$ cat src/rtl/sampler_sequencer.sv
// Capture controller for the logic-analyser sampler: register programming, capture sequencing
// and a first-word-fall-through output FIFO. Define SAMPLER_SEQ_MUX_EN to add input-mux writes.
module sampler_sequencer #(
  parameter int depth = 16
) (
  input  logic        clk,
  input  logic        rst_n,
  input  logic        cmd_start,
  input  logic        cmd_stop,
  input  logic [31:0] cfg_period,
  input  logic [31:0] cfg_edge_mask,
  input  logic [31:0] cfg_limit,
`ifdef SAMPLER_SEQ_MUX_EN
  input  logic [63:0] cfg_mux,
`endif
  output logic [4:0]  smp_waddr,
  output logic [31:0] smp_wdata,
  output logic        smp_wvalid,
  input  logic [15:0] smp_data,
  input  logic        smp_valid,
  input  logic        smp_overflow,
  output logic [15:0] out_data,
  output logic        out_valid,
  input  logic        out_ready,
  output logic        busy,
  output logic        done,
  output logic [31:0] word_count,
  output logic        fifo_overflow,
  output logic        cmp_overflow
);

  localparam logic [3:0] IDLE       = 4'd0;
  localparam logic [3:0] CFG_PERIOD = 4'd1;
  localparam logic [3:0] CFG_MASK   = 4'd2;
  localparam logic [3:0] CFG_ENABLE = 4'd3;
  localparam logic [3:0] RUN        = 4'd4;
  localparam logic [3:0] STOP_EN    = 4'd5;
  localparam logic [3:0] STOP_MASK  = 4'd6;
  localparam logic [3:0] DRAIN      = 4'd7;
`ifdef SAMPLER_SEQ_MUX_EN
  localparam logic [3:0] CFG_MUX_LO = 4'd8;
  localparam logic [3:0] CFG_MUX_HI = 4'd9;
`endif

  localparam int PtrW = (depth > 1) ? $clog2(depth) : 1;
  localparam int CntW = PtrW + 1;
  localparam logic [CntW-1:0] FullCount = CntW'(depth);

  logic [3:0]      state_q, state_d;
  logic [1:0]      drainCnt_q, drainCnt_d;
  logic            wvalid_q, wvalid_d;
  logic [4:0]      waddr_q, waddr_d;
  logic [31:0]     wdata_q, wdata_d;
  logic            done_q, done_d;
  logic            busy_q;
  logic [31:0]     wordCount_q, wordCount_d;
  logic            fifoOvf_q, fifoOvf_d;
  logic            cmpOvf_q, cmpOvf_d;
  logic            outValid_q;
  logic [15:0]     mem [depth];
  logic [PtrW-1:0] rdPtr_q, wrPtr_q;
  logic [CntW-1:0] count_q, count_d;

  logic busyNow, startNow, limitReached, pop, full, accept, push, dropWord, limitHit;

  assign busyNow      = (state_q != IDLE);
  assign startNow     = (state_q == IDLE) && cmd_start;
  assign limitReached = (cfg_limit != '0) && (wordCount_q >= cfg_limit);
  assign pop          = outValid_q && out_ready;
  assign full         = (count_q == FullCount);
  assign accept       = smp_valid && busyNow && !limitReached;
  // A full FIFO still takes a word when the head leaves in the same cycle.
  assign push         = accept && (!full || pop);
  assign dropWord     = accept && full && !pop;

  always_comb begin
    count_d = count_q;
    case ({push, pop})
      2'b10:   count_d = count_q + CntW'(1);
      2'b01:   count_d = count_q - CntW'(1);
      default: count_d = count_q;
    endcase
  end

  always_comb begin
    wordCount_d = wordCount_q;
    fifoOvf_d   = fifoOvf_q | dropWord;
    cmpOvf_d    = cmpOvf_q | (busyNow & smp_overflow);
    if (startNow) begin
      wordCount_d = '0;
      fifoOvf_d   = 1'b0;
      cmpOvf_d    = 1'b0;
    end else if (push && (wordCount_q != '1)) begin
      wordCount_d = wordCount_q + 32'd1;
    end
  end

  assign limitHit = (cfg_limit != '0) && (wordCount_d >= cfg_limit);

  always_comb begin
    state_d    = state_q;
    drainCnt_d = drainCnt_q;
    wvalid_d   = 1'b0;
    waddr_d    = '0;
    wdata_d    = '0;
    done_d     = 1'b0;
    case (state_q)
      IDLE: if (cmd_start) state_d = CFG_PERIOD;
      CFG_PERIOD: begin
        if (cmd_stop) state_d = STOP_EN;
        else begin
          wvalid_d = 1'b1;
          waddr_d  = 5'h04;
          wdata_d  = cfg_period;
          state_d  = CFG_MASK;
        end
      end
      CFG_MASK: begin
        if (cmd_stop) state_d = STOP_EN;
        else begin
          wvalid_d = 1'b1;
          waddr_d  = 5'h08;
          wdata_d  = cfg_edge_mask;
`ifdef SAMPLER_SEQ_MUX_EN
          state_d  = CFG_MUX_LO;
`else
          state_d  = CFG_ENABLE;
`endif
        end
      end
`ifdef SAMPLER_SEQ_MUX_EN
      CFG_MUX_LO: begin
        if (cmd_stop) state_d = STOP_EN;
        else begin
          wvalid_d = 1'b1;
          waddr_d  = 5'h10;
          wdata_d  = cfg_mux[31:0];
          state_d  = CFG_MUX_HI;
        end
      end
      CFG_MUX_HI: begin
        if (cmd_stop) state_d = STOP_EN;
        else begin
          wvalid_d = 1'b1;
          waddr_d  = 5'h14;
          wdata_d  = cfg_mux[63:32];
          state_d  = CFG_ENABLE;
        end
      end
`endif
      CFG_ENABLE: begin
        if (cmd_stop) state_d = STOP_EN;
        else begin
          wvalid_d = 1'b1;
          waddr_d  = 5'h00;
          wdata_d  = 32'd3;
          state_d  = RUN;
        end
      end
      RUN: if (cmd_stop || limitHit || dropWord) state_d = STOP_EN;
      STOP_EN: begin
        wvalid_d = 1'b1;
        state_d  = STOP_MASK;
      end
      STOP_MASK: begin
        wvalid_d   = 1'b1;
        waddr_d    = 5'h08;
        drainCnt_d = '0;
        state_d    = DRAIN;
      end
      DRAIN: begin
        // Grace period lets the compressor flush tail words before the FIFO-empty exit.
        if (drainCnt_q != 2'd3) drainCnt_d = drainCnt_q + 2'd1;
        else if (count_d == '0) begin
          done_d  = 1'b1;
          state_d = IDLE;
        end
      end
      default: state_d = IDLE;
    endcase
  end

  always_ff @(posedge clk) begin
    if (!rst_n) begin
      state_q     <= IDLE;
      drainCnt_q  <= '0;
      wvalid_q    <= 1'b0;
      waddr_q     <= '0;
      wdata_q     <= '0;
      done_q      <= 1'b0;
      busy_q      <= 1'b0;
      wordCount_q <= '0;
      fifoOvf_q   <= 1'b0;
      cmpOvf_q    <= 1'b0;
      outValid_q  <= 1'b0;
      rdPtr_q     <= '0;
      wrPtr_q     <= '0;
      count_q     <= '0;
    end else begin
      state_q     <= state_d;
      drainCnt_q  <= drainCnt_d;
      wvalid_q    <= wvalid_d;
      waddr_q     <= waddr_d;
      wdata_q     <= wdata_d;
      done_q      <= done_d;
      busy_q      <= (state_d != IDLE);
      wordCount_q <= wordCount_d;
      fifoOvf_q   <= fifoOvf_d;
      cmpOvf_q    <= cmpOvf_d;
      outValid_q  <= (count_d != '0);
      count_q     <= count_d;
      if (push) wrPtr_q <= wrPtr_q + PtrW'(1);
      if (pop)  rdPtr_q <= rdPtr_q + PtrW'(1);
    end
  end

  always_ff @(posedge clk) begin
    if (push) mem[wrPtr_q] <= smp_data;
  end

  assign smp_wvalid    = wvalid_q;
  assign smp_waddr     = waddr_q;
  assign smp_wdata     = wdata_q;
  assign out_data      = mem[rdPtr_q];
  assign out_valid     = outValid_q;
  assign busy          = busy_q;
  assign done          = done_q;
  assign word_count    = wordCount_q;
  assign fifo_overflow = fifoOvf_q;
  assign cmp_overflow  = cmpOvf_q;

endmodule

$ cat config.mk
export PLATFORM = ihp-sg13g2
export DESIGN_NAME = sampler_sequencer
export DESIGN_NICKNAME = d
export VERILOG_FILES = /design/src/rtl/sampler_sequencer.sv
export SDC_FILE = /design/constraint.sdc
export NUM_CORES = 1
export LEC_CHECK = 0
export ABC_CLOCK_PERIOD_IN_PS = 5930
export BUFFER_PORTS_ARGS = -buffer_cell sg13g2_buf_2
export CAP_MARGIN = 40
export CORE_ASPECT_RATIO = 1.5
export CORE_MARGIN = 17
export CORE_UTILIZATION = 35
export DETAILED_ROUTE_END_ITERATION = 7
export GPL_ROUTABILITY_DRIVEN = 0
export PLACE_DENSITY_LB_ADDON = 0.12
export SKIP_CTS_REPAIR_TIMING = 1
export SYNTH_ARGS = -nofsm -noshare
export SYNTH_HDL_FRONTEND = slang
export SYNTH_SLANG_ARGS = --single-unit
export TNS_END_PERCENT = 100
$ cat constraint.sdc
create_clock -name clk -period 5.93 [get_ports clk]
set_input_delay 1.186 -clock clk [delete_from_list [all_inputs] [get_ports clk]]
set_output_delay 1.186 -clock clk [all_outputs]
set_load 0.02 [all_outputs]
==> results.yml, run 1 <==
global_route:
  grt_start_max_net_pins: 9
  grt_pass1_wl_um: 112100
  grt_usage_pct: 7.997
  busiest_layer: "Metal2"
  globalRoutemetal3Util_pct: 11.17
  antenna_found_initial: 2
  grt_use_metal2_pct: 21.66
  grt_pass1_vias: 14229
  gr-total-overflow: 0
  use_metal4_pct: 0.1996
critical_path:
  worst_ep_required_time_ns: 6.07
  max_stage_delay_ns: 0.37
  worstReg2RegStart: "state_q[0]"
  worst_ep_arrival_time_ns: 4.52
  worst_path_max_delay_cell: "a221oi_1"
  worstReg2RegEnd: "state_q[0]"
  crit_chain: "buf_2 -> nor4_2 -> nand3_1 -> nor3_2 -> nor2_1 -> a221oi_1 -> o21ai_1 -> buf_1 -> buf_1 -> buf_1 -> nor3_1 -> a21oi_1 -> or3_1 -> a221oi_1 -> a221oi_1 -> o21ai_1 -> a21oi_1 -> o21ai_1"
  path_delay_family: "compound AO/OA/AOI/OAI gates"
  cp_max_fo: 8
  crit_buf_inv: 4
  path_class: "input pin to register"
  reg2reg_slack_ns: 2.19
  ff2ff_path_depth: 17
  critPathLaunchType: "input pin"
  worst_setup_path_end_kind: "register"
clock_network:
  clk_pin_slew_ns: 0.02
  clk_latency_ns: 0.28
  root_buffer: "buf_16"
  clock-sinks: 350
  htree_levels: 3
  clockBufferDepth: 3
  cts_tree: "done"
  cts_made_buffers: 53
die:
  ioPinCount: 210
  fp.dieH_um: 420.5
  initial_core_util_pct: 35.49
  fp.dieW_um: 291.7
  die_area_um2: 122700
  placementRows: 101
  core_um2: 98220
  tap_cells: 0
power_and_ir_drop:
  vdd_drop_max_uv: 2448
  power.leakage_nw: 3817
  powerDensity_nw_per_um2: 164.6
synth:
  synthTopCellsByArea: "dfrbpq_1 49%, mux2_1 14%, mux4_1 8.7%"
  synthXorXnorAreaFrac_pct: 2.415
  synthCells: 1688
  synth_mux_area_share_pct: 22.64
  yosysTopAreaCellShare_pct: 49.19
  synth_seq_cells: 350
  ys_types: 39
  yosys.area_share.simple_pct: 12.63
  synth_comb_area_leader: "multiplexers"
  ys.flop_type: "dfrbpq_1"
  synth_compound_area_share_pct: 5.575
  syn_area_um2: 34860
  synth_common_cells: "350 x dfrbpq_1, 267 x mux2_1, 122 x nor2_1"
  yosys_warnings: 1
  synth_top_area_cell: "dfrbpq_1"
  yosysSeqAreaShare_pct: 49.19
  synth.most_common_cell: "dfrbpq_1"
  avgSynthCellArea_um2: 20.65
cells_and_area:
  final_nets: 2345
  drive_gt1_share_pct: 13.06
  antennaDiodeCount: 0
  seq_area_um2: 17150
  utilization_pct: 41.32
  area.growth.synth_to_final_pct: 16.43
  fill_cells: 5930
  multi_input_area_um2: 15080
timing:
  setup_tns_ns: 0
  slew_headroom_pct: 76.15
  fmax_mhz: 228.6
  hold_viol: 0
  timing.final.crit_share_pct: 73.76
  drv_fanout: 0
  skew_ns: 0.008078
  setup_viol: 0
  tightest_slew_ns: 0.5981
  whs_ns: 0.3077
  rsz0062_at_grt: "false"
  timing.final.max_slew_violations: 0
  finalCriticalPeriod_ns: 4.374
route:
  wl_metal2_um: 44530
  drc: 0
  antenna_left: 0
  dr_wl_metal3_um: 29530
  drt_iter0_markers: 679
  finalWirelength_um: 76370
  via_per_inst: 6.175
  wl_metal4_um: 2283
  first_pass_iters: 5
  post_drt_wl_per_cell_um: 34.26
  vias: 13765
min_path:
  worstHoldPathCells: 2
  min_path_type: "register to register"
  min-delay-start: "drainCnt_q[1]"
  hold_end: "drainCnt_q[1]"
job:
  cap_violations: 0
outcome:
  status: "finished, final reports clean"
placed_design:
  portBuffers: 206
  dp_hpwl_um: 59330
==> final cells by class <==
| cell class | instances | share of cell area, % |
|---|---|---|
| clock buffers | 57 | 6.370 |
| clock inverters | 1 | 0.01788 |
| inverters | 48 | 0.6437 |
| multi-input cells | 1066 | 37.16 |
| flip-flops and latches | 350 | 42.25 |
| tie cells | 353 | 6.312 |
| repair buffers | 354 | 7.251 |
==> cell usage in the layout (no fill, tap or decap), types with 3 or more instances in the layout <==
cell        n
nor3_1     44
nand4_1    33
o21ai_1    62
inv_1      48
or3_1       6
nand2_1    65
nor2_1    122
nand2b_1   31
nand3b_1    8
nor4_1     21
nor2_2      5
xnor2_1    42
xor2_1     16
a21oi_1    41
tiehi     350
a22oi_1    43
nor2b_1    36
mux2_1    267
or2_1      16
and2_1     17
buf_1     148
a21o_1     13
nor3_2      6
mux4_1     80
a221oi_1   25
tielo       3
nor4_2     11
nand2_2     3
and3_1      5
and4_1      6
buf_16     57
dfrbpq_1  350
nand3_1    36
buf_2     206
or4_1       4
==> routing by layer <==
| layer | share of wire (%) | vias up |
|---|---|---|
| Metal1 | - | 7053 |
| Metal2 | 58 | 6382 |
| Metal3 | 39 | 326 |
| Metal4 | 3.0 | 4 |
| Metal5 | 0.037 | - |
==> through the flow <==
stage	cell area [um^2]	setup slack (ns)	power, mW	instances
2_1_floorplan	37410	2.648	4.338	2039
3_5_place_dp	37990	1.280	4.598	2171
4_1_cts	40590	1.599	6.738	2229
6_report	40590	1.556	6.682	2229
5_1_grt	40590	1.268	6.910	2229
3_3_place_gp	37990	1.284	4.589	2171
==> cells by family (layout without fill, tap and decap cells) <==
kind of cell / count (synthesis) / count (layout)
flip-flops: 350 / 350
multiplexers: 347 / 347
XOR/XNOR: 58 / 58
AND/OR/NAND/NOR: 476 / 476
buffers and inverters: 270 / 460
other: 2 / 353
AO/OA/AOI/OAI: 185 / 185
==> report_power, final <==
| group | internal, mW | switching, mW |
|---|---|---|
| sequential | 3.56 | 0.0992 |
| clock | 1.40 | 0.724 |
| combinational | 0.461 | 0.441 |
| total | 5.41 | 1.26 |
==> worst max path at each step <==
stage,startpoint,end,cells after the start
after floorplan,cfg_limit[28],state_q[0],18
after global placement,cfg_limit[24],state_q[0],18
after detailed placement,cfg_limit[24],state_q[0],18
after CTS,cfg_limit[24],state_q[0],18
after global routing,cfg_limit[24],state_q[0],18
final,cfg_limit[24],state_q[0],18
==> sequential cells by signal (all words and copies together), names as in the netlist, named ones only <==
signal	cells
word_count	32
smp_wvalid	1
cmp_overflow	1
out_valid	1
smp_waddr	2
state_q	3
drainCnt_q	2
smp_wdata	32
count_q	5
done	1
wrPtr_q	4
mem	256
rdPtr_q	4
fifo_overflow	1
busy	1
==> tightest hold or removal path: stages, from the launching register on <==
cell and delay [ns]:
dfrbpq_1 0.18, a21oi_1 0.06, nor2_1 0.03
Note: power is estimated with default switching activity, not from simulation.
==> inputs of run 2 (changes only) <==
Settings changed: ABC_AREA set to 1, ABC_CLOCK_PERIOD_IN_PS 5930 to 4600.
Clock period 5.93 ns to 4.6 ns, I/O delays scaled along.
==> results.yml, run 2 <==
clock_network:
  clockBufferDepth: 3
  htree_levels: 3
  clock-sinks: 350
  clk_pin_slew_ns: 0.02
  cts_made_buffers: 53
  clk_latency_ns: 0.28
  cts_tree: "done"
  root_buffer: "buf_16"
cells_and_area:
  antennaDiodeCount: 0
  largest_reg_flops: 256
  fill_cells: 5807
  top_register: "mem"
  final_cell_mix: "483 x nand2_1, 361 x o21ai_1, 350 x dfrbpq_1, 350 x tiehi, 206 x buf_2"
  drive_gt1_share_pct: 11.55
  area.growth.synth_to_final_pct: 21.58
  seq_area_um2: 17150
  finalInstanceArea_um2: 39970
  final_nets: 3033
  multi_input_area_um2: 13140
  final_common_cell: "nand2_1"
die:
  initial_core_util_pct: 35.55
  fp.dieW_um: 284.2
  die_area_um2: 116300
  ioPinCount: 210
  fp.dieH_um: 409.3
  tap_cells: 0
  placementRows: 98
  core_um2: 92460
min_path:
  min-delay-start: "rdPtr_q[3]"
  min_path_type: "register to register"
critical_path:
  crit_start: "cfg_limit[28]"
  worstReg2RegStart: "word_count[19]"
  worst_ep_required_time_ns: 4.77
  cp_max_fo: 6
  worst_setup_path_end_kind: "register"
  critPathLaunchType: "input pin"
  worst_ep_arrival_time_ns: 4.03
  path_class: "input pin to register"
route:
  vias: 16365
  first_pass_iters: 5
  drt_iter0_markers: 815
  via_per_inst: 5.610
  wl_metal4_um: 1649
  finalWirelength_um: 75950
  antenna_left: 0
  dr_wl_metal3_um: 31380
  drc: 0
  post_drt_wl_per_cell_um: 26.04
  wl_metal2_um: 42890
power_and_ir_drop:
  power.leakage_nw: 3438
  pwr-share-clk_pct: 31.8
  vdd_drop_max_uv: 3109
  swShare_pct: 21.59
  combPwrFrac_pct: 14.2
  power_switching_mw: 1.865
  intPower_mw: 6.768
  seqPwrFrac_pct: 53.9
  powerDensity_nw_per_um2: 216.1
synth:
  synth_seq_cells: 350
  synthTopCellsByArea: "dfrbpq_1 52%, nand2_1 11%, o21ai_1 10%"
  yosysSeqAreaShare_pct: 52.16
  ys_types: 35
  synth.most_common_cell: "nand2_1"
  avgSynthCellArea_um2: 14.41
  yosys_warnings: 1
  synth_top_area_cell: "dfrbpq_1"
  synth_common_cells: "483 x nand2_1, 361 x o21ai_1, 350 x dfrbpq_1"
  syn_area_um2: 32870
  synthCells: 2281
  yosysTopAreaCellShare_pct: 52.16
  ys.flop_type: "dfrbpq_1"
timing:
  setup_tns_ns: 0
  slew_headroom_pct: 85.75
  drv_fanout: 0
  timing.final.max_slew_violations: 0
  rsz0062_at_grt: "false"
  worst_slack_ns: 0.7332
  whs_ns: 0.2831
  setup_viol: 0
  fmax_mhz: 258.6
  timing.final.crit_share_pct: 84.06
  finalCriticalPeriod_ns: 3.867
  hold_viol: 0
  skew_ns: 0.01173
  tightest_slew_ns: 0.3573
global_route:
  grt_pass1_vias: 16528
  grt_pass1_wl_um: 115000
  antenna_found_initial: 0
  grt_start_max_net_pins: 9
  grt_usage_pct: 8.474
  gr-total-overflow: 0
job:
  cap_violations: 0
outcome:
  status: "finished, final reports clean"
placed_design:
  placed_area_um2: 37370
  place_ws_ns: 0.4586
  portBuffers: 206
  dp_hpwl_um: 59730
## run 2: cell count changes in the layout (fill, tap and decap cells not counted), sizes merged, moves of 21 or more
cell    before  now
nor3        50   27
nor2       127  179
o21ai       62  361
buf        411  463
nor2b       36   12
mux4        80    0
nor4        32   11
mux2       267    0
nand2       68  518
a221oi      25    2
a21oi       42  119
inv         49  217
nand3       36  158
xnor2       42   10
## run 2: per-stage QoR
stage,util (%),std cells,power (mW)
after detailed placement,40.42,2859,5.928
after CTS,43.23,2917,8.695
after global placement,40.42,2859,5.911
after global routing,43.23,2917,8.992
after floorplan,-,2632,5.475
final,43.23,2917,8.637
## run 2: cells by family (layout without fill, tap and decap cells)
group	after synthesis	count (layout)	share of synthesized area, %
other cells	2	353	0.04416
flops	350	350	52.16
compound gates	541	541	15.31
buf+inv	395	680	7.838
xor+xnor	11	11	0.4857
simple gates	982	982	24.16
## run 2: path summary, 6_finish.rpt
kind | to | depth (start not counted) | slack, ns
setup / recovery | busy | 27 | 0.73
hold / removal | rdPtr_q[3] | 1 | 0.28
setup reg to reg | busy | 33 | 1.29
hold reg to reg | rdPtr_q[3] | 1 | 0.28
## run 2: routing by layer
layer	GRT usage [%]	share of wire, %
Metal2	21.99	56
Metal3	12.75	41
Metal4	0.1142	2.2
Metal5	0	0.034
## run 2: power by group through the flow
stage                     Sequential, mW  Combinational [mW]  Clock, mW
final                               4.66                1.23       2.75
after global routing                4.68                1.40       2.91
after CTS                           4.66                1.24       2.79
after detailed placement            4.69                1.23          0
after global placement              4.69                1.22          0
after floorplan                     4.66               0.817          0
## run 2: layout make-up
type / count / area share, %
clock buffer: 57 / 6.469
sequential: 350 / 42.90
clock inverter: 1 / 0.01816
inverter: 216 / 3.028
multi-input combinational: 1534 / 32.87
tie: 353 / 6.410
timing repair buffer: 406 / 8.308
## run 2: critical path, cell delays in order
cell and delay, ns:
buf_2 0.06, inv_1 0.07, nand4_1 0.17, nor4_1 0.36
nand2_1 0.21, a21oi_2 0.14, nand3_1 0.16, nor2_2 0.13
nand2_2 0.11, nor3_2 0.19, nand3_1 0.20, nor2_2 0.16
nand2b_2 0.15, o21ai_1 0.11, nand3_1 0.14, xnor2_1 0.14
nor2_2 0.08, nand2_2 0.07, nor2_2 0.06, nand2_2 0.05
nand2_2 0.06, nand2_2 0.08, nand2_2 0.04, nand2_2 0.04
nand2_2 0.04, nand2_2 0.06, nand2_2 0.03
==> inputs of run 3 (changes only) <==
Settings changed: ABC_AREA 1 to 0, ABC_CLOCK_PERIOD_IN_PS 4600 to 3800.
Clock period 4.6 ns to 3.8 ns, I/O delays scaled along.
==> results.yml, run 3 (synthesized netlist as in run 1, its figures left out) <==
clock_network:
  root_buffer: "buf_16"
  clock-sinks: 350
  clockBufferDepth: 3
  clk_latency_ns: 0.28
  cts_made_buffers: 53
  htree_levels: 3
  clk_pin_slew_ns: 0.03
  cts_tree: "done"
timing:
  setup_viol: 0
  whs_ns: 0.2966
  finalCriticalPeriod_ns: 3.464
  timing.final.max_slew_violations: 0
  timing.final.crit_share_pct: 91.16
  setup_tns_ns: 0
  rsz0062_at_grt: "false"
  tightest_slew_ns: 0.6165
  slew_headroom_pct: 75.41
  skew_ns: 0.007931
  drv_fanout: 0
  fmax_mhz: 288.7
  hold_viol: 0
power_and_ir_drop:
  powerDensity_nw_per_um2: 255.7
  vdd_drop_max_uv: 2688
  p_total_mw: 10.45
  power.leakage_nw: 3803
job:
  cap_violations: 0
critical_path:
  worst_setup_path_end_kind: "register"
  worst_path_max_delay_cell: "nor4_1"
  cp_max_fo: 8
  path_class: "input pin to register"
  worst_ep_required_time_ns: 3.96
  worst_ep_arrival_time_ns: 3.62
  crit_chain: "buf_2 -> nor4_2 -> nand3_1 -> nor3_2 -> a221oi_1 -> o21ai_1 -> buf_1 -> buf_1 -> nand3_1 -> nor4_1 -> mux2_1 -> nand2_1 -> a21o_1 -> a221oi_1 -> o21ai_1 -> a21oi_1 -> o21ai_1"
  max_stage_delay_ns: 0.27
  cp_common_cell: "o21ai_1"
  critPathLaunchType: "input pin"
cells_and_area:
  drive_gt1_share_pct: 13.90
  final_nets: 2375
  largest_reg_flops: 256
  antennaDiodeCount: 0
  final_cell_mix: "350 x dfrbpq_1, 350 x tiehi, 267 x mux2_1, 226 x buf_2, 155 x buf_1"
  area.growth.synth_to_final_pct: 17.30
  top_register: "mem"
  fill_cells: 5914
placed_design:
  portBuffers: 206
  dp_hpwl_um: 61020
route:
  drc: 0
  via_per_inst: 6.202
  post_drt_wl_per_cell_um: 34.45
  finalWirelength_um: 77830
  vias: 14010
  first_pass_iters: 5
  drt_iter0_markers: 959
  antenna_left: 0
global_route:
  grt_pass1_vias: 14484
  grt_start_max_net_pins: 9
  grt_pass1_wl_um: 114100
  gr-total-overflow: 0
  grt_usage_pct: 8.188
  antenna_found_initial: 0
die:
  placementRows: 101
  tap_cells: 0
  die_area_um2: 122700
  fp.dieH_um: 420.5
  initial_core_util_pct: 35.49
  core_um2: 98220
  ioPinCount: 210
  fp.dieW_um: 291.7
min_path:
  min_path_type: "register to register"
outcome:
  status: "finished, final reports clean"
-- run 3: cell types whose count changed in the layout (fill, tap and decap cells not counted), moves of 32 or more --
cell	delta
o21ai_1	-299
nand2_1	-418
nor2_1	-41
mux4_1	+80
buf_1	-45
nand2_2	-32
inv_1	-151
mux2_1	+267
xnor2_1	+32
a21oi_1	-77
nand3_1	-122
-- run 3: per-layer routing --
layer   track usage [%]  vias to the layer above  routed length (um)
Metal1                -                     7119                   -
Metal3            11.43                      387               30010
Metal2            21.98                     6502               44250
Metal4           0.4199                        2                3561
Metal5                0                        -                   3
-- run 3: power by group --
group	internal (mW)	total, mW	switching (mW)
logic	0.741	1.43	0.691
registers	5.55	5.70	0.154
clock network	2.18	3.32	1.13
total	8.47	10.5	1.98
-- run 3: critical path, delay by kind of cell --
family          cells  cell delay, ns
compound gates      7            1.00
mux                 1            0.22
buf+inv             3            0.44
simple gates        6            1.21
-- run 3: area by class of cell --
class	instances	area [um^2]	share of cell area (%)
flip-flops and latches	350	17150	41.93
multi-input cells	1066	15080	36.88
repair buffers	384	3246	7.938
clock buffers	57	2586	6.323
tie cells	353	2562	6.266
inverters	48	261.3	0.6390
clock inverters	1	7.258	0.01775
-- run 3: path summary, 6_finish.rpt --
kind | start | end | slack, ns | cells past startpoint
min | drainCnt_q[1] | drainCnt_q[1] | 0.30 | 2
min reg2reg | drainCnt_q[1] | drainCnt_q[1] | 0.30 | 2
max reg2reg | word_count[7] | state_q[0] | 0.67 | 15
max | cfg_limit[24] | state_q[0] | 0.34 | 17
-- run 3: stage by stage --
stage	area, um^2	worst slack (ns)	util [%]	std cells
floorplan	37410	0.9439	-	2039
global placement	38300	0.01150	38.99	2201
detailed placement	38300	0.02769	38.99	2201
CTS	40890	0.3667	41.63	2259
global route	40890	0.1090	41.63	2259
finish	40890	0.3361	41.63	2259
